<file path="config.mk">
export PLATFORM = ihp-sg13g2
export DESIGN_NAME = alu_share_arbiter
export DESIGN_NICKNAME = d
export VERILOG_FILES = /design/src/rtl/alu_share_arbiter_pkg.sv /design/src/rtl/alu_share_arbiter_rr_arbiter.sv /design/src/rtl/alu_share_arbiter.sv
export SDC_FILE = /design/constraint.sdc
export NUM_CORES = 1
export LEC_CHECK = 0
export BUFFER_PORTS_ARGS = -buffer_cell sg13g2_buf_2
export CORE_ASPECT_RATIO = 0.8
export CORE_MARGIN = 20
export CORE_UTILIZATION = 39
export DETAILED_ROUTE_END_ITERATION = 12
export PLACE_DENSITY = 0.8
export SLEW_MARGIN = 20
export SYNTH_ARGS = -nofsm -noshare
export SYNTH_HDL_FRONTEND = slang
export SYNTH_HIERARCHICAL = 1
export SYNTH_SLANG_ARGS = --single-unit
</file>
<file path="constraint.sdc">
create_clock -name clk -period 1.4 [get_ports clk]
set_input_delay 0.35 -clock clk [delete_from_list [all_inputs] [get_ports clk]]
set_output_delay 0.35 -clock clk [all_outputs]
set_load 0.05 [all_outputs]
</file>
<file path="src/rtl/alu_share_arbiter_pkg.sv">
// Shared ALU control encodings and helpers used by the ALU share arbiter
// and by any unit that drives the shared ALU datapath.
package alu_share_arbiter_pkg;

   localparam int ALU_CTRL_W = 4;

   localparam logic [ALU_CTRL_W-1:0] ALU_CTRL_ADD  = 4'h0;
   localparam logic [ALU_CTRL_W-1:0] ALU_CTRL_SUB  = 4'h1;
   localparam logic [ALU_CTRL_W-1:0] ALU_CTRL_SLT  = 4'h2;
   localparam logic [ALU_CTRL_W-1:0] ALU_CTRL_SLTU = 4'h3;
   localparam logic [ALU_CTRL_W-1:0] ALU_CTRL_GE   = 4'h4;
   localparam logic [ALU_CTRL_W-1:0] ALU_CTRL_GEU  = 4'h5;
   localparam logic [ALU_CTRL_W-1:0] ALU_CTRL_AND  = 4'h6;
   localparam logic [ALU_CTRL_W-1:0] ALU_CTRL_OR   = 4'h7;
   localparam logic [ALU_CTRL_W-1:0] ALU_CTRL_XOR  = 4'h8;
   localparam logic [ALU_CTRL_W-1:0] ALU_CTRL_SLL  = 4'h9;
   localparam logic [ALU_CTRL_W-1:0] ALU_CTRL_SRL  = 4'hA;
   localparam logic [ALU_CTRL_W-1:0] ALU_CTRL_SRA  = 4'hB;

   function automatic logic alu_op_legal(input logic [ALU_CTRL_W-1:0] op);
      logic ok;
      case (op)
         ALU_CTRL_ADD, ALU_CTRL_SUB, ALU_CTRL_SLT, ALU_CTRL_SLTU,
         ALU_CTRL_GE,  ALU_CTRL_GEU, ALU_CTRL_AND, ALU_CTRL_OR,
         ALU_CTRL_XOR, ALU_CTRL_SLL, ALU_CTRL_SRL, ALU_CTRL_SRA: ok = 1'b1;
         default:                                                ok = 1'b0;
      endcase
      return ok;
   endfunction

endpackage

</file>
<file path="src/rtl/alu_share_arbiter_rr_arbiter.sv">
// Combinational round-robin arbiter: grants the first requester at or after
// ptr (wrapping modulo N). Reusable for any shared unit.
module rr_arbiter
   import alu_share_arbiter_pkg::*;
#(
   parameter int N     = 2,
   parameter int PTR_W = 1
) (
   input  logic [N-1:0]     req,
   input  logic [PTR_W-1:0] ptr,
   output logic [N-1:0]     gnt
);

   logic             found_s;
   logic [PTR_W-1:0] idx_s;

   // Walk from ptr; the first valid requester claims the grant
   always_comb begin
      gnt     = '0;
      found_s = 1'b0;
      idx_s   = '0;
      for (int k = 0; k < N; k++) begin
         idx_s      = PTR_W'((int'(ptr) + k) % N);
         gnt[idx_s] = gnt[idx_s] | (req[idx_s] & !found_s);
         found_s    = found_s | req[idx_s];
      end
   end

endmodule

</file>
<file path="src/rtl/alu_share_arbiter.sv">
// Shares one external combinational ALU between NUM_REQ requesters with
// round-robin arbitration and a single registered result stage.
module alu_share_arbiter
   import alu_share_arbiter_pkg::*;
#(
   parameter int NUM_REQ = 2,
   parameter int TAG_W   = 4,
   parameter int ID_W    = 1
) (
   input  logic                          clk,
   input  logic                          rst,
   input  logic [NUM_REQ-1:0]            req_valid,
   output logic [NUM_REQ-1:0]            req_ready,
   input  logic [NUM_REQ*32-1:0]         req_src1,
   input  logic [NUM_REQ*32-1:0]         req_src2,
   input  logic [NUM_REQ*ALU_CTRL_W-1:0] req_op,
   input  logic [NUM_REQ*TAG_W-1:0]      req_tag,
   output logic [31:0]                   alu_src1,
   output logic [31:0]                   alu_src2,
   output logic [ALU_CTRL_W-1:0]         alu_op,
   input  logic [31:0]                   alu_result,
   input  logic                          alu_zero,
   output logic                          rsp_valid,
   input  logic                          rsp_ready,
   output logic [ID_W-1:0]               rsp_id,
   output logic [TAG_W-1:0]              rsp_tag,
   output logic [31:0]                   rsp_result,
   output logic                          rsp_zero,
   output logic                          rsp_err
);

   logic [ID_W-1:0]       rr_ptr_r;
   logic [NUM_REQ-1:0]    gnt_s;
   logic                  slot_free_s;
   logic                  fire_s;
   logic                  op_legal_s;
   logic [ID_W-1:0]       fire_id_s;
   logic [ID_W-1:0]       next_ptr_s;
   logic [31:0]           sel_src1_s;
   logic [31:0]           sel_src2_s;
   logic [ALU_CTRL_W-1:0] sel_op_s;
   logic [TAG_W-1:0]      sel_tag_s;

   rr_arbiter #(.N(NUM_REQ), .PTR_W(ID_W)) u_rr (
      .req (req_valid),
      .ptr (rr_ptr_r),
      .gnt (gnt_s)
   );

   assign slot_free_s = !rsp_valid || rsp_ready;
   assign req_ready   = gnt_s & {NUM_REQ{slot_free_s & !rst}};
   assign fire_s      = |req_ready;

   // One-hot AND-OR select; no grant yields all-zero fields (ADD)
   always_comb begin
      sel_src1_s = '0;
      sel_src2_s = '0;
      sel_op_s   = '0;
      sel_tag_s  = '0;
      fire_id_s  = '0;
      for (int i = 0; i < NUM_REQ; i++) begin
         sel_src1_s = sel_src1_s | ({32{gnt_s[i]}} & req_src1[32*i +: 32]);
         sel_src2_s = sel_src2_s | ({32{gnt_s[i]}} & req_src2[32*i +: 32]);
         sel_op_s   = sel_op_s   | ({ALU_CTRL_W{gnt_s[i]}} & req_op[ALU_CTRL_W*i +: ALU_CTRL_W]);
         sel_tag_s  = sel_tag_s  | ({TAG_W{gnt_s[i]}} & req_tag[TAG_W*i +: TAG_W]);
         fire_id_s  = fire_id_s  | (gnt_s[i] ? ID_W'(i) : {ID_W{1'b0}});
      end
   end

   assign op_legal_s = alu_op_legal(sel_op_s);
   assign alu_src1   = sel_src1_s;
   assign alu_src2   = sel_src2_s;
   assign alu_op     = op_legal_s ? sel_op_s : ALU_CTRL_ADD;
   assign next_ptr_s = (fire_id_s == ID_W'(NUM_REQ - 1)) ? {ID_W{1'b0}} : fire_id_s + ID_W'(1);

   // Result register and round-robin pointer; both move only on fire
   always_ff @(posedge clk) begin
      if (rst) begin
         rsp_valid  <= 1'b0;
         rsp_id     <= '0;
         rsp_tag    <= '0;
         rsp_result <= 32'd0;
         rsp_zero   <= 1'b0;
         rsp_err    <= 1'b0;
         rr_ptr_r   <= '0;
      end else if (fire_s) begin
         rsp_valid  <= 1'b1;
         rsp_id     <= fire_id_s;
         rsp_tag    <= sel_tag_s;
         rsp_result <= op_legal_s ? alu_result : 32'd0;
         rsp_zero   <= op_legal_s ? alu_zero : 1'b1;
         rsp_err    <= !op_legal_s;
         rr_ptr_r   <= next_ptr_s;
      end else if (slot_free_s) begin
         rsp_valid  <= 1'b0;
      end else begin
         rsp_valid  <= rsp_valid;
      end
   end

endmodule
</file>
==> results of run 1 <==
[worst max-delay path: stages, from the launching register on]
cell,delay [ns]
dfrbpq_2,0.19
buf_1,0.08
a21oi_2,0.11
buf_2,0.12
buf_8,0.08
buf_8,0.08
a22oi_1,0.16
inv_2,0.07
buf_8,0.10
[registers in the layout (all words and copies together), names as in the netlist]
signal,count
rsp_tag,4
rsp_valid,1
rsp_zero,1
rsp_id,1
rr_ptr_r,1
rsp_result,32
rsp_err,1
[area by class of cell]
| cell class | instances | area share (%) |
|---|---|---|
| Multi-Input combinational cell | 212 | 20.5 |
| Clock inverter | 7 | 0.372 |
| Inverter | 68 | 4.70 |
| Sequential cell | 41 | 19.6 |
| Clock buffer | 9 | 1.28 |
| Timing Repair Buffer | 382 | 50.6 |
| Tie cell | 41 | 2.91 |
[metrics by stage]
stage,power (mW),cell area (um2),util (%),setup WS [ns],hold slack (ns)
after floorplan,2.54,5280,-,-0.0715,0.273
after global placement,3.04,8310,71.0,-0.176,0.276
after detailed placement,3.07,8310,71.0,-0.166,0.279
after CTS,3.81,9350,79.9,-0.110,0.280
after global routing,4.19,10200,87.5,-0.250,0.269
final,4.07,10200,87.5,-0.182,0.284
[per-layer routing]
metal   GRT usage, %  vias up  routed length [um]
Metal5             0        -                  39
Metal3          19.1      313                9950
Metal1             -     2006                   -
Metal4          1.73        6                2610
Metal2          37.4     2161               14800
[final timing paths]
| check | from | endpoint | slack [ns] |
|---|---|---|---|
| setup / recovery | rr_ptr_r$_SDFFE_PP0P_ | alu_src2[26] | -0.18 |
| hold / removal | alu_result[13] | rsp_result[13]$_SDFFE_PP0P_ | 0.28 |
| setup reg to reg | rr_ptr_r$_SDFFE_PP0P_ | rsp_tag[2]$_SDFFE_PP0P_ | -0.05 |
| hold reg to reg | rsp_result[20]$_SDFFE_PP0P_ | rsp_result[20]$_SDFFE_PP0P_ | 0.29 |
[logic make-up after synthesis]
family / count (synthesis)
AOI/OAI and AO/OA: 116
buffers and inverters: 100
and+or+nand+nor: 96
DFF: 41
other: 1
[Yosys cell counts, drive strengths merged]
| cell type | instances | share of area [%] |
|---|---|---|
| inv | 68 | 7.7 |
| a22oi | 67 | 15 |
| dfrbpq | 41 | 42 |
| nand2 | 37 | 6.5 |
| o21ai | 36 | 6.8 |
| nand3 | 33 | 6.2 |
| buf | 32 | 8.2 |
| nor2 | 12 | 1.8 |
| a21oi | 8 | 1.5 |
| nor3 | 6 | 1.3 |
| a221oi | 4 | 1.2 |
| and2 | 4 | 0.75 |
| a21o | 1 | 0.26 |
| nand2b | 1 | 0.19 |
| nor2b | 1 | 0.26 |
| or2 | 1 | 0.19 |
| or3 | 1 | 0.26 |
| tiehi | 1 | 0.15 |
[power by group]
| part | internal (mW) | switching (mW) |
|---|---|---|
| Sequential | 1.71 | 0.0356 |
| Combinational | 0.802 | 0.973 |
| Clock | 0.252 | 0.298 |
| Total | 2.76 | 1.31 |
[cells in the final DEF, fill, tap and decap left out, types with 4 or more instances in the layout]
cell and instances:
nor2_1 7, inv_2 61, a21oi_2 4, nand3_1 33, buf_2 237, o21ai_1 36
buf_4 18, buf_1 32, inv_1 14, nor2_2 5, nand2_1 21, nand2_2 16
a221oi_1 4, dfrbpq_1 40, buf_16 10, a22oi_1 67, buf_8 94, tiehi 41
nor3_1 5, a21oi_1 4
[timing repair]
action                     4_1_cts  5_1_grt
cloned                           0        0
resized for setup              121       94
setup endpoints to repair       66       79
pin swaps                        4       29
setup buffers                    5       18
==> out/metrics.yaml, run 1 <==
critical_path:
  end_kind: "output pin"
  cp.arrival_ns: 1.23
  critPathMaxFanout: 8
  critPathLaunchType: "flop"
  r2r.worst_path.cells: 11
  crit_required_ns: 1.05
  path_class: "reg2out"
die:
  start_util_pct: 41.2
  design.portCount: 292
  core_um2: 11700
  chipHeight_um: 139
  rows: 25
  fp.dieArea_um2: 22900
  dieWidth_um: 164
  tap_cells: 0
clock_network:
  numClockSinks: 41
  cts_made_buffers: 9
  clk_pin_slew_ns: 0.05
  clockBufferDepth: 2
  cts_tree: "done"
  root_buffer: "buf_4"
  htree_levels: 3
  holdBufCountCts: 0
  clock_latency_ns: 0.23
detailed_routing:
  dr.pass1.iters: 5
  wirelength_um: 27400
  drcViolationCount: 0
  vias: 4486
  drtIter0Drc: 414
  ant_nets: 0
  via_per_inst: 5.90
  wl_per_cell_um: 36.0
final_layout:
  register_area_um2: 2010
  multi_input_area_um2: 2100
  fin_cells: 760
  nNetsFinal: 937
  drive_above_1_share_pct: 59.2
  syn2layout_area_growth_pct: 112
  insertedDiodeCount: 0
  fill_cells: 368
synth:
  yosysSeqAreaShare_pct: 41.7
  synth_area_um2: 4820
  yosysWarnings: 4
  synth_comb_area_leader: "compound AO/OA/AOI/OAI gates"
  synth_simple_gate_area_share_pct: 17.5
  postSynthAreaPerCell_um2: 13.6
  synth_xor_area_share_pct: 0
  yosysUniqueCellTypes: 23
  muxShareOfSynthArea_pct: 0
  synth-compound-area-share_pct: 24.8
  ys_ff_latch: 41
  netlist_instances: 354
sta:
  report.final.hold_viol_count: 0
  rsz0062_at_grt: "yes"
  drv_fanout: 0
  timing.fmax_mhz: 632
  maxSlewViolCount: 0
  layout_setup_ws_ns: -0.182
  slew_headroom_pct: 93.0
  setup_viol: 89
  tightest_slew_ns: 0.176
  post-route-min-period_ns: 1.58
  finalCritPeriodShare_pct: 113
  fin_setup_tns_ns: -7.67
  fin_worst_skew_ns: 0.00433
placement:
  globalplace.congestion: 0.703
  placed_cells: 723
  portBuffers: 291
  dp_hpwl_um: 20000
global_route:
  first_global_vias: 4083
  grt_use_total_pct: 14.0
  grt_remaining_overflow: 0
  antenna_found_initial: 0
  grt_pass1_wl_um: 34300
  grt_max_degree: 9
power_and_ir_drop:
  cellLeakagePower_nw: 236
  power_per_cell_area_nw_per_um2: 397
  peakVddDrop_mv: 6.70
outcome:
  status: "complete, but fails checks"
  violations: "setup timing"
worst_hold_path:
  holdPathStages: 3
  hold_class: "in2reg"
flow_run:
  maxCapViolations: 0
Note: power is estimated with default switching activity, not from simulation.
==> run 2: changes to the inputs <==
Settings changed: BUFFER_PORTS_ARGS -buffer_cell sg13g2_buf_2 to -buffer_cell sg13g2_buf_1.
==> run 2 against run 1 <==
Compared with the run above:
- the flow still finishes with violations (setup timing)
- flip-flop and latch count unchanged
- highest routed layer unchanged
- critical path type unchanged
- critical path depth unchanged
- via count is 8.3% lower
- maximum frequency increased by 4.7%
==> out/metrics.yaml, run 2 (synthesis results as in run 1) <==
sta:
  post-route-min-period_ns: 1.51
  slew_headroom_pct: 90.1
  fin_worst_skew_ns: 0.00298
  layout_setup_ws_ns: -0.112
  finalCritPeriodShare_pct: 108
  setup_viol: 54
  tightest_slew_ns: 0.248
  timing.fmax_mhz: 661
  drv_fanout: 0
  rsz0062_at_grt: "yes"
  report.final.hold_viol_count: 0
  maxSlewViolCount: 0
power_and_ir_drop:
  cellLeakagePower_nw: 251
  power_per_cell_area_nw_per_um2: 407
  p_total_mw: 3.86
  peakVddDrop_mv: 7.86
detailed_routing:
  ant_nets: 0
  metal3_length_um: 8600
  wl_per_cell_um: 31.0
  vias: 4113
  dr.pass1.iters: 5
  via_per_inst: 5.46
  wirelength_um: 23400
  wl_metal4_um: 1440
  drtIter0Drc: 285
  wirelength_metal2_um: 13000
  drcViolationCount: 0
placement:
  dp_hpwl_um: 20500
  globalplace.congestion: 0.681
  portBuffers: 291
final_layout:
  largest_reg_flops: 32
  top_regs: "rsp_result x32, rsp_tag x4"
  syn2layout_area_growth_pct: 96.2
  mostFrequentLayoutCells: "buf_1 (256), buf_8 (95), a22oi_1 (67), inv_2 (60)"
  insertedDiodeCount: 0
  fill_cells: 453
  drive_above_1_share_pct: 28.6
  nNetsFinal: 930
  mostFrequentLayoutCell: "buf_1"
  regMostFlops: "rsp_result"
  final_util_pct: 80.9
die:
  core_um2: 11700
  dieWidth_um: 164
  rows: 25
  chipHeight_um: 139
  tap_cells: 0
  design.portCount: 292
  fp.dieArea_um2: 22900
  start_util_pct: 41.2
clock_network:
  clk_pin_slew_ns: 0.05
  clock_latency_ns: 0.22
  numClockSinks: 41
  cts_tree: "done"
  root_buffer: "buf_4"
  clockBufferDepth: 2
  htree_levels: 3
  cts_made_buffers: 9
outcome:
  status: "complete, but fails checks"
  violations: "setup timing"
global_route:
  antenna_found_initial: 0
  grt_remaining_overflow: 0
  grt_pass1_wl_um: 33200
  grt_use_total_pct: 13.4
  grt_max_degree: 9
  first_global_vias: 4174
flow_run:
  maxCapViolations: 0
critical_path:
  crit_required_ns: 1.05
  critPathLaunchType: "flop"
  path_class: "reg2out"
  end_kind: "output pin"
  cp.arrival_ns: 1.16
  critPathMaxFanout: 8
worst_hold_path:
  hold_class: "reg2reg"
## run 2: worst paths after layout
path	startpoint	slack, ns	to	cells after the start
worst max-delay path	rr_ptr_r$_SDFFE_PP0P_	-0.11	alu_src1[17]	8
worst min-delay path	rsp_result[23]$_SDFFE_PP0P_	0.29	rsp_result[23]$_SDFFE_PP0P_	2
worst max register to register	rr_ptr_r$_SDFFE_PP0P_	0.04	rsp_result[27]$_SDFFE_PP0P_	10
worst min register to register	rsp_result[23]$_SDFFE_PP0P_	0.29	rsp_result[23]$_SDFFE_PP0P_	2
## run 2: cell type report
cell class | instances | area [um2] | share of cell area (%)
clock buffers | 9 | 131 | 1.38
clock inverters | 7 | 38.1 | 0.403
inverters | 68 | 479 | 5.06
multi-input cells | 212 | 2090 | 22.1
flip-flops and latches | 41 | 2010 | 21.2
tie cells | 41 | 298 | 3.14
repair buffers | 375 | 4420 | 46.7
## run 2: layer usage
metal	vias up	share of wire [%]	global-route usage [%]
Metal2	1917	56	36.0
Metal3	184	37	17.6
Metal1	1997	-	-
Metal5	-	1.5	0.910
Metal4	15	6.2	1.08
## run 2: where the power goes
| part | switching [mW] | internal [mW] |
|---|---|---|
| clock | 0.276 | 0.251 |
| sequential | 0.0322 | 1.71 |
| combinational | 0.915 | 0.672 |
## run 2: per-stage QoR
stage	hold WS (ns)	setup WS, ns	area [um2]	TNS [ns]	cells
2_1_floorplan	0.273	-0.0715	5280	-0.137	394
3_3_place_gp	0.272	-0.0587	8970	-1.81	724
3_5_place_dp	0.278	-0.107	8970	-4.21	724
4_1_cts	0.273	-0.113	9300	-3.62	745
5_1_grt	0.268	-0.186	9460	-8.98	753
6_report	0.290	-0.112	9460	-3.45	753
## run 2: critical path, cell delays in order, from the launching register on
cell	delay, ns
dfrbpq_1	0.19
buf_2	0.09
a21oi_2	0.09
buf_8	0.11
buf_16	0.08
buf_16	0.07
a22oi_1	0.13
inv_2	0.07
buf_8	0.10
## run 2: repair_timing
item | 4_1_cts | 5_1_grt
hold endpoints to repair | 0 | 0
resized for setup | 25 | 15
hold buffers | 0 | 0
endpoints found under the setup margin | 67 | 81
pin swaps | 9 | 13
setup buffers | 5 | 12
